<file path="src/rtl/frog_move_sched_if.sv">
// Move-command handshake between the move scheduler (master) and the
// frog position logic (slave).
interface frog_move_sched_if;
   logic       move_valid;
   logic       move_ready;
   logic [1:0] move_dir;
   logic       repeating;

   modport master (output move_valid, move_dir, repeating, input move_ready);
   modport slave  (input move_valid, move_dir, repeating, output move_ready);
endinterface

</file>
<file path="src/rtl/frog_move_sched.sv">
// Turns debounced direction buttons into single frog move commands, with
// fixed-priority arbitration and hold-to-auto-repeat.
//
// state | meaning
// IDLE  | no move pending, waiting for a fresh press tick
// ISSUE | move_valid high, waiting for the consumer to accept
// HOLD  | move accepted, button still held, counting down to the next repeat
module frog_move_sched #(
   parameter int HOLD_DELAY    = 25000000,
   parameter int REPEAT_PERIOD = 10000000,
   parameter int CW            = 26
) (
   input  logic                  clk,
   input  logic                  reset,
   input  logic [3:0]            btn_level,
   input  logic [3:0]            btn_tick,
   input  logic                  enable,
   frog_move_sched_if.master     mv
);

   typedef enum logic [1:0] {IDLE, ISSUE, HOLD} state_t;

   localparam logic [CW-1:0] HOLD_LOAD = CW'(HOLD_DELAY - 1);
   localparam logic [CW-1:0] REP_LOAD  = CW'(REPEAT_PERIOD - 1);

   state_t        state, state_n;
   logic [1:0]    dir, dir_n;
   logic          valid, valid_n;
   logic          rep, rep_n;
   logic [CW-1:0] cnt, cnt_n;
   logic [3:0]    other_tick;

   function automatic logic [1:0] win(input logic [3:0] t);
      if (t[0])      win = 2'd0;
      else if (t[1]) win = 2'd1;
      else if (t[2]) win = 2'd2;
      else           win = 2'd3;
   endfunction

   always_ff @(posedge clk or posedge reset) begin
      if (reset) begin
         state <= IDLE;
         dir   <= 2'd0;
         valid <= 1'b0;
         rep   <= 1'b0;
         cnt   <= '0;
      end else begin
         state <= state_n;
         dir   <= dir_n;
         valid <= valid_n;
         rep   <= rep_n;
         cnt   <= cnt_n;
      end
   end

   always_comb begin
      state_n    = state;
      dir_n      = dir;
      valid_n    = valid;
      rep_n      = rep;
      cnt_n      = cnt;
      other_tick = btn_tick & ~(4'b0001 << dir);

      if (!enable) begin
         state_n = IDLE;
         valid_n = 1'b0;
         rep_n   = 1'b0;
         cnt_n   = '0;
      end else begin
         case (state)
            IDLE: begin
               cnt_n = '0;
               if (|btn_tick) begin
                  dir_n   = win(btn_tick);
                  valid_n = 1'b1;
                  rep_n   = 1'b0;
                  state_n = ISSUE;
               end
            end
            ISSUE: begin
               if (valid && mv.move_ready) begin
                  valid_n = 1'b0;
                  rep_n   = 1'b0;
                  if (btn_level[dir]) begin
                     state_n = HOLD;
                     cnt_n   = rep ? REP_LOAD : HOLD_LOAD;
                  end else begin
                     state_n = IDLE;
                     cnt_n   = '0;
                  end
               end
            end
            HOLD: begin
               cnt_n = (cnt != '0) ? cnt - 1'b1 : '0;
               // A new direction preempts even if the held button is released in the same cycle.
               if (|other_tick) begin
                  dir_n   = win(other_tick);
                  valid_n = 1'b1;
                  rep_n   = 1'b0;
                  cnt_n   = '0;
                  state_n = ISSUE;
               end else if (!btn_level[dir]) begin
                  cnt_n   = '0;
                  state_n = IDLE;
               end else if (cnt <= CW'(1)) begin
                  // Raise valid on the edge where the count reaches zero so the
                  // press-to-press spacing is exactly the configured period.
                  valid_n = 1'b1;
                  rep_n   = 1'b1;
                  cnt_n   = '0;
                  state_n = ISSUE;
               end
            end
            default: begin
               state_n = IDLE;
               valid_n = 1'b0;
               rep_n   = 1'b0;
               cnt_n   = '0;
            end
         endcase
      end
   end

   assign mv.move_valid = valid;
   assign mv.move_dir   = dir;
   assign mv.repeating  = rep;

endmodule

</file>
<file path="src/flat_wrapper.sv">
// flat-port wrapper written by rule: the top's interface ports become plain ports
module frog_move_sched_flat 
#(
   parameter int HOLD_DELAY    = 25000000,
   parameter int REPEAT_PERIOD = 10000000,
   parameter int CW            = 26
)
  (clk, reset, btn_level, btn_tick, enable, mv_move_valid, mv_move_dir, mv_repeating, mv_move_ready);
  frog_move_sched_if mv_i ();
  input  logic clk;
  input  logic reset;
  input  logic [3:0] btn_level;
  input  logic [3:0] btn_tick;
  input  logic enable;
  output wire logic [$bits(mv_i.move_valid)-1:0] mv_move_valid;
  output wire logic [$bits(mv_i.move_dir)-1:0] mv_move_dir;
  output wire logic [$bits(mv_i.repeating)-1:0] mv_repeating;
  input wire logic [$bits(mv_i.move_ready)-1:0] mv_move_ready;
  assign mv_move_valid = mv_i.move_valid;
  assign mv_move_dir = mv_i.move_dir;
  assign mv_repeating = mv_i.repeating;
  assign mv_i.move_ready = mv_move_ready;
  frog_move_sched #(.HOLD_DELAY(HOLD_DELAY), .REPEAT_PERIOD(REPEAT_PERIOD), .CW(CW)) u_core (.clk(clk), .reset(reset), .btn_level(btn_level), .btn_tick(btn_tick), .enable(enable), .mv(mv_i));
endmodule
</file>
<file path="config.mk">
export PLATFORM = ihp-sg13g2
export DESIGN_NAME = frog_move_sched_flat
export DESIGN_NICKNAME = d
export VERILOG_FILES = /design/src/rtl/frog_move_sched_if.sv /design/src/rtl/frog_move_sched.sv /design/src/flat_wrapper.sv
export SDC_FILE = /design/constraint.sdc
export NUM_CORES = 1
export LEC_CHECK = 0
export BUFFER_PORTS_ARGS = -buffer_cell sg13g2_buf_2
export CELL_PAD_IN_SITES_DETAIL_PLACEMENT = 2
export CELL_PAD_IN_SITES_GLOBAL_PLACEMENT = 2
export CORE_MARGIN = 25
export CORE_UTILIZATION = 40
export CTS_BUF_LIST = sg13g2_buf_2
export CTS_CLUSTER_DIAMETER = 200
export DETAILED_ROUTE_END_ITERATION = 10
export HOLD_SLACK_MARGIN = 0.02
export PLACE_DENSITY = 0.85
export SYNTH_ARGS = -nofsm -noshare
export SYNTH_HDL_FRONTEND = slang
export SYNTH_SLANG_ARGS = --single-unit
</file>
<file path="constraint.sdc">
create_clock -name clk -period 2 [get_ports clk]
set_input_delay 0.6 -clock clk [delete_from_list [all_inputs] [get_ports clk]]
set_output_delay 0.6 -clock clk [all_outputs]
set_load 0.01 [all_outputs]
</file>
After elaboration in Yosys (flattened, before gate mapping)
Index checks and enable logic that the tools add are counted.

storage, ports and cells
  register bits after elaboration = 32
  bits of input ports = 12
  output and inout port bits = 4
  logic and storage cells = 68

operators by class
  $add $sub $neg = 1
  magnitude comparators = 2
  equal/unequal tests = 9
  shift-type cells = 1
  muxes and demuxes = 39
  bitwise operators = 2
  reductions and logical operators = 9

operators by type and width
  operator                                                                       number
  26-bit two-way mux                                                             7
  26-bit one-hot mux with 2 select lines                                         1
  26-bit by 1-bit <= comparator with 1-bit output (second input constant)        1
  2-bit two-way mux                                                              13
  26-bit nonzero test                                                            1
  26-bit by 1-bit subtractor with 26-bit output (second input constant)          1
  25-bit two-way mux                                                             1
  1-bit two-way mux                                                              12
  4-bit by 2-bit inequality test with 1-bit output (second input constant)       2
  4-bit AND reduction                                                            2
  4-bit OR reduction                                                             2
  3-bit by 2-bit inequality test with 1-bit output (second input constant)       2
  1-bit one-hot mux with 3 select lines                                          2
  2-bit one-hot mux with 3 select lines                                          1
  5-bit inequality test (second input constant)                                  1
  4-bit bitwise AND                                                              1
  2-bit by 1-bit inequality test with 1-bit output (second input constant)       2
  4-bit NOT                                                                      1
  2-bit one-hot mux with 2 select lines                                          1
  1-bit by 2-bit << shifter with 4-bit output (first input constant)             1
  2-bit by 3-bit less-than comparator with 1-bit output (second input constant)  1
  3-bit AND reduction                                                            1
  1-bit binary-select mux with 2-bit select                                      1
  2-bit by 1-bit equality test with 1-bit output (second input constant)         1
  other kinds (4)                                                                4

Logic depth before layout (Yosys ltp)
Gate-level depths: netlist (run 1).

  depth after elaboration = 8
  mapped depth = 8
  gate-level depth less buffers = 5

Worst setup path after synthesis (run 1)
OpenSTA, ideal clock, no wires.

  kind = input-to-reg
  from = in btn_tick[0]
  to = reg u_core.cnt[6]
  arrival time = 1522 ps
  required time = 1881 ps
  slack = 359 ps
  cell stages on the path = 6
  buffers on the path = 1
  cell sequence = nor2_1 nand4_1 a221oi_1 buf_8 nand3_1 nand3_1

on the way
  word-level cells in the longest chain between the ends = 5

ends and longest elaborated chain
  what                                    RTL line               text
  from (decl)                             flat_wrapper.sv:13     input logic [3:0] btn_tick;
  4-bit bitwise AND                       frog_move_sched.sv:62  other_tick = btn_tick & ~(4'b0001 << dir);
  4-bit OR reduction                      frog_move_sched.sv:96  if (|other_tick) begin
  26-bit two-way mux                      frog_move_sched.sv:96
  26-bit one-hot mux with 2 select lines  frog_move_sched.sv:70  case (state)
  26-bit two-way mux                      frog_move_sched.sv:64  if (!enable) begin
  to (signal assigned)                    frog_move_sched.sv:52  cnt <= cnt_n;
  to (decl)                               frog_move_sched.sv:30  logic [CW-1:0] cnt, cnt_n;

Every way passes these cells.
A chain may end at the register's enable or synchronous reset.

Worst setup path after layout (run 1)
Ends and elaborated chain as after synthesis.

==> results.tsv, run 1 <==
metric	value	unit
post-place-ws	0.159	ns
internal_power	1.22	mW
path_max_fanout	6	
rows	25	
clock-sinks	32	
via_per_inst	6.72	
yosys_warnings	1	
worstPathRequired	2.14	ns
tightest_slew	0.308	ns
final.period_utilization	79.3	%
synth_top_cell_area_share	42.0	%
cp_cell_sequence	buf_2, nor2_1, nand4_1, a221oi_1, buf_1, buf_1, nand3_1, nand3_1	
drive_gt1_share	11.9	%
cts_inserted_buffers	9	
worstPathArrival	1.72	ns
grt_first_pass_wirelength	13900	um
wl_per_cell	29.0	um
hold_violations	0	
cts-root-buf	buf_2	
critPathLaunchType	primary input	
coreArea	0.00907	mm^2
timing.final.ws_setup	0.413	ns
tns	0	ns
routed_wl	8510	um
regArea	0.00157	mm^2
insertion_delay	0.26	ns
period_needed	1.59	ns
taps	0	
slew_headroom	87.7	%
fmax	630	MHz
remaining_drc_errors	0	
setup-violations-final	0	
n_fill_cell	627	
track_usage	5.73	%
sw_frac_of_total	26.8	%
gp_congestion	0.485	
fin_worst_skew	0.00820	ns
final_cell_mix	a21oi_1, dfrbpq_1, buf_2, buf_1, o21ai_1	
drt_iter0_drc	138	
crit_path_top_delay_cell	nand4_1	
seq_power_share	57.7	%
clockBufferDepth	2	
cpPeakStageDelay	0.21	ns
htreeDepth	3	
rsz0062_at_grt	false	
utilization	44.4	%
start_util	41.1	%
cts_resized	0	
grt_overflow	0	
routed-via-count	1968	
yosysTopAreaCell	dfrbpq_1	
die_h	147	um
multi_input_area	0.00194	mm^2
syn-cell-area	0.00373	mm^2
clk_pin_slew	0.06	ns
pwr-share-clk	14.2	%
crit_path_end_kind	flip-flop	
cts_setup_buffers	0	
ir_drop	0.00345	V
switching_power	0.449	mW
syn_nets	265	
num_antenna_cells	0	
synth.area.top_cells	dfrbpq_1, a21oi_1, o21ai_1	
num_io_pins	16	
die_area	0.0215	mm^2
synth_cell_types	33	
leakage	323	nW
grt_max_degree	9	
nNetsFinal	307	
ys_seq_elements	32	
post-dp-hpwl	6570	um
drv_slew	0	
ys.flop_type	dfrbpq_1	
powerDensity	415	mW/mm^2
hp-class	flip-flop to flip-flop	
drv_cap	0	
cts_tree	done	
postCtsHoldBufs	0	
dr.pass1.iters	4	
ant_nets	0	
grt_pass1_vias	2154	
syn_inst	253	
synthToLayoutAreaGrowth	8.03	%
antenna_found_initial	0	
combPwrFrac	28.0	%
die_x	147	um
critPathKind	primary input to flip-flop	
holdWs	0.290	ns
mostFrequentLayoutCell	a21oi_1	
seq_area_frac_synth	42.0	%
outcome	finished, final reports clean	
portBuffers	15	
postSynthAreaPerCell	14.7	um^2
fanout_violations	0	
## worst max-delay path, delay by kind of cell
| kind | cells | cell delay [ns] |
|---|---|---|
| simple gates | 4 | 0.49 |
| buf+inv | 3 | 0.41 |
| compound gates | 1 | 0.21 |
## flip-flops by register name, summed over array words and instances, names as in the netlist
name                  flops
u_core.mv.move_dir        2
u_core.mv.move_valid      1
u_core.mv.repeating       1
u_core.state              2
u_core.cnt               26
## synthesized netlist by cell type, drive strengths merged (4+ instances only)
library cell   n
nand3         16
nor3          12
nand3b         8
nor2b          5
and4           4
a21o           5
inv           18
nand4         12
nand2b         8
o21ai         21
and2           6
or2            5
nand2         19
dfrbpq        32
nor2          15
a221oi         4
mux2           5
nor4           6
a21oi         35
buf           11
## layer usage
metal,routed length (um),GRT usage [%]
Metal3,3660,8.56
Metal2,4800,15.1
Metal4,46,0
Metal5,0,0
## power groups by stage
stage                     combinational, mW  clock (mW)  sequential, mW
final                                 0.469       0.238           0.967
after global routing                  0.516       0.273           0.972
after CTS                             0.467       0.243           0.967
after detailed placement              0.462           0           0.981
after global placement                0.450           0           0.979
after floorplan                       0.358           0           0.966
## final cells by class
class | count | area share [%]
multi-input cells | 192 | 48.2
flip-flops and latches | 32 | 38.9
repair buffers | 42 | 8.46
inverters | 18 | 2.43
clock buffers | 9 | 2.03
## logic make-up after synthesis
kind of cell	after synthesis	share of synthesized area, %
buffers and inverters	29	5.93
xor gates and xnor gates	1	0.389
muxes	6	3.50
and+or+nand+nor	120	31.1
AOI/OAI and AO/OA	65	17.0
DFF	32	42.0
## final timing paths
kind | start | end | slack (ns) | cells after the start
max in group asynchronous | reset | u_core.cnt[14] | 0.93 | 4
max reg2reg | u_core.mv.move_dir[0] | u_core.cnt[6] | 0.46 | 7
min reg2reg | u_core.cnt[25] | u_core.cnt[25] | 0.29 | 2
max | btn_tick[0] | u_core.cnt[6] | 0.41 | 8
min | u_core.cnt[25] | u_core.cnt[25] | 0.29 | 2
min in group asynchronous | reset | u_core.cnt[3] | 0.68 | 2
## through the flow
step | area [um^2] | total power [mW] | instances
4_1_cts | 4030 | 1.68 | 293
3_3_place_gp | 3950 | 1.43 | 284
5_1_grt | 4030 | 1.76 | 293
6_report | 4030 | 1.67 | 293
2_1_floorplan | 3730 | 1.32 | 253
3_5_place_dp | 3950 | 1.44 | 284
Note: power is estimated with default switching activity, not from simulation.
==> run 2, diff against run 1 <==
ABC_AREA = 1   (was not set)
CORE_UTILIZATION = 39   (was 40)
PLACE_DENSITY = 0.86   (was 0.85)
clock period = 1.6 ns   (was 2 ns; I/O delays follow)
==> results.tsv, run 2 <==
metric	value	unit	change
outcome	finished, final reports clean		
synth_cell_types	24		-27%
crit_path_end_kind	flip-flop		
yosysTopAreaCell	dfrbpq_1		
gp_congestion	0.481		-0.68%
switching_power	1.35	mW	+200%
track_usage	5.18	%	-0.55 points
routed_wl	7590	um	-11%
nNetsFinal	326		+6.2%
postSynthAreaPerCell	13.5	um^2	-8.7%
yosys_warnings	1		unchanged
syn-cell-area	0.00366	mm^2	-1.8%
hp-class	flip-flop to flip-flop		
drt_iter0_drc	94		-32%
cts_inserted_buffers	9		unchanged
remaining_drc_errors	0		unchanged
rsz0062_at_grt	false		
seq_area_frac_synth	42.8	%	+0.77 points
rows	25		unchanged
drv_slew	0		unchanged
die_area	0.0216	mm^2	+0.47%
fin_worst_skew	0.0110	ns	+0.00284 ns
grt_pass1_vias	2074		-3.7%
pwr-share-clk	8.4	%	-5.8 points
ant_nets	0		unchanged
syn_nets	284		+7.2%
hold_violations	0		unchanged
critPathLaunchType	flip-flop		
place_area	0.00392	mm^2	-0.64%
die_h	147	um	+0.24%
clockBufferDepth	2		unchanged
setup-violations-final	0		unchanged
powerDensity	895	mW/mm^2	+120%
ys.flop_type	dfrbpq_1		
clock-sinks	32		unchanged
grt_first_pass_wirelength	12600	um	-9.0%
critPathKind	flip-flop to flip-flop		
portBuffers	15		unchanged
holdWs	0.305	ns	+0.0159 ns
antenna_found_initial	0		unchanged
worstPathRequired	1.73	ns	-0.41 ns
worstPathArrival	1.53	ns	-0.19 ns
synth_top_cell_area_share	42.8	%	+0.77 points
cts_setup_buffers	0		unchanged
tightest_slew	0.296	ns	-0.0125 ns
max_flop_register	u_core.cnt		
drive_gt1_share	20.2	%	+8.2 points
dr.pass1.iters	4		unchanged
drv_cap	0		unchanged
leakage	321	nW	-0.44%
tns	0	ns	unchanged
htreeDepth	3		unchanged
via_per_inst	5.76		-14%
combPwrFrac	43.6	%	+16 points
cts_tree	done		
die_x	147	um	+0.24%
ir_drop	0.0112	V	+230%
num_antenna_cells	0		unchanged
taps	0		unchanged
insertion_delay	0.26	ns	about the same
postCtsHoldBufs	0		unchanged
clk_pin_slew	0.05	ns	about the same
grt_overflow	0		unchanged
n_fill_cell	647		+3.2%
synthToLayoutAreaGrowth	9.41	%	
syn_inst	272		+7.5%
coreArea	0.00907	mm^2	unchanged
fmax	712	MHz	
num_io_pins	16		unchanged
grt_max_degree	9		unchanged
path_max_fanout	5		-1
slew_headroom	88.2	%	+0.50 points
seq_power_share	48.0	%	-9.7 points
utilization	44.2	%	-0.24 points
wl_per_cell	24.3	um	-16%
period_needed	1.40	ns	
post-dp-hpwl	6060	um	-7.8%
sw_frac_of_total	37.7	%	+11 points
start_util	40.4	%	-0.74 points
routed-via-count	1796		-8.7%
internal_power	2.23	mW	+83%
regArea	0.00157	mm^2	unchanged
final_cell_mix	nand2_1, nor2_1, a21oi_1, dfrbpq_1, buf_2		
cts_resized	0		unchanged
multi_input_area	0.00190	mm^2	-2.2%
fanout_violations	0		unchanged
cts-root-buf	buf_2		
largest_reg_flops	26		unchanged
mostFrequentLayoutCell	nand2_1		
synth.area.top_cells	dfrbpq_1, nand2_1, nor2_1		
yosys-top-cells-count	nand2_1, nor2_1, a21oi_1, dfrbpq_1, nand2_2		
final.period_utilization	87.8	%	
ys_seq_elements	32		unchanged
fin_area	0.00401	mm^2	-0.54%
==> run 2: layout make-up <==
cell class	count	share of cell area (%)
Multi-Input combinational cell	212	47.4
Sequential cell	32	39.1
Timing Repair Buffer	36	8.19
Inverter	23	3.30
Clock buffer	9	2.04
==> run 2: layer usage <==
layer	vias to the layer above	GRT usage [%]	wire length, um
Metal3	8	7.82	3210
Metal4	0	0	29
Metal1	971	-	-
Metal5	-	0	0
Metal2	817	13.6	4350
==> run 2: final timing paths <==
check                                  to  slack, ns  cells after the start           start
setup / recovery           u_core.cnt[15]       0.20                     11   u_core.cnt[0]
hold / removal             u_core.cnt[25]       0.31                      2  u_core.cnt[25]
setup reg to reg           u_core.cnt[15]       0.20                     11   u_core.cnt[0]
hold reg to reg            u_core.cnt[25]       0.31                      2  u_core.cnt[25]
max in group asynchronous  u_core.cnt[17]       0.74                      4           reset
min in group asynchronous   u_core.cnt[4]       0.55                      2           reset
==> run 2: cells by family after synthesis <==
kind of cell              count (synthesis)  share of synthesized area, %
AOI/OAI and AO/OA                        42                          10.5
DFF                                      32                          42.8
buffers and inverters                    28                          5.50
and+or+nand+nor                         158                          36.5
xor gates and xnor gates                 12                          4.75
==> run 2: power by group through the flow <==
stage / clock network [mW] / logic (mW) / registers [mW]
floorplan: 0 / 1.17 / 1.69
global placement: 0 / 1.50 / 1.73
detailed placement: 0 / 1.56 / 1.74
CTS: 0.308 / 1.58 / 1.72
global route: 0.335 / 1.78 / 1.76
finish: 0.303 / 1.56 / 1.72
==> run 2: critical path, cell delays in order, from the launching register on <==
cell      delay [ns]
dfrbpq_1        0.23
nor2_2          0.11
nand2_2         0.12
nor2_2          0.12
buf_1           0.14
nand2b_1        0.13
nor2_2          0.10
nand2_1         0.10
nand2_1         0.07
nand2_1         0.06
nand2_2         0.04
a21oi_1         0.05
==> run 2: stage by stage <==
step	instances	setup slack (ns)	total power [mW]
CTS	312	0.129	3.61
global placement	303	0.0382	3.23
floorplan	272	0.241	2.86
finish	312	0.195	3.59
detailed placement	303	-0.0214	3.30
global route	312	0.0483	3.88
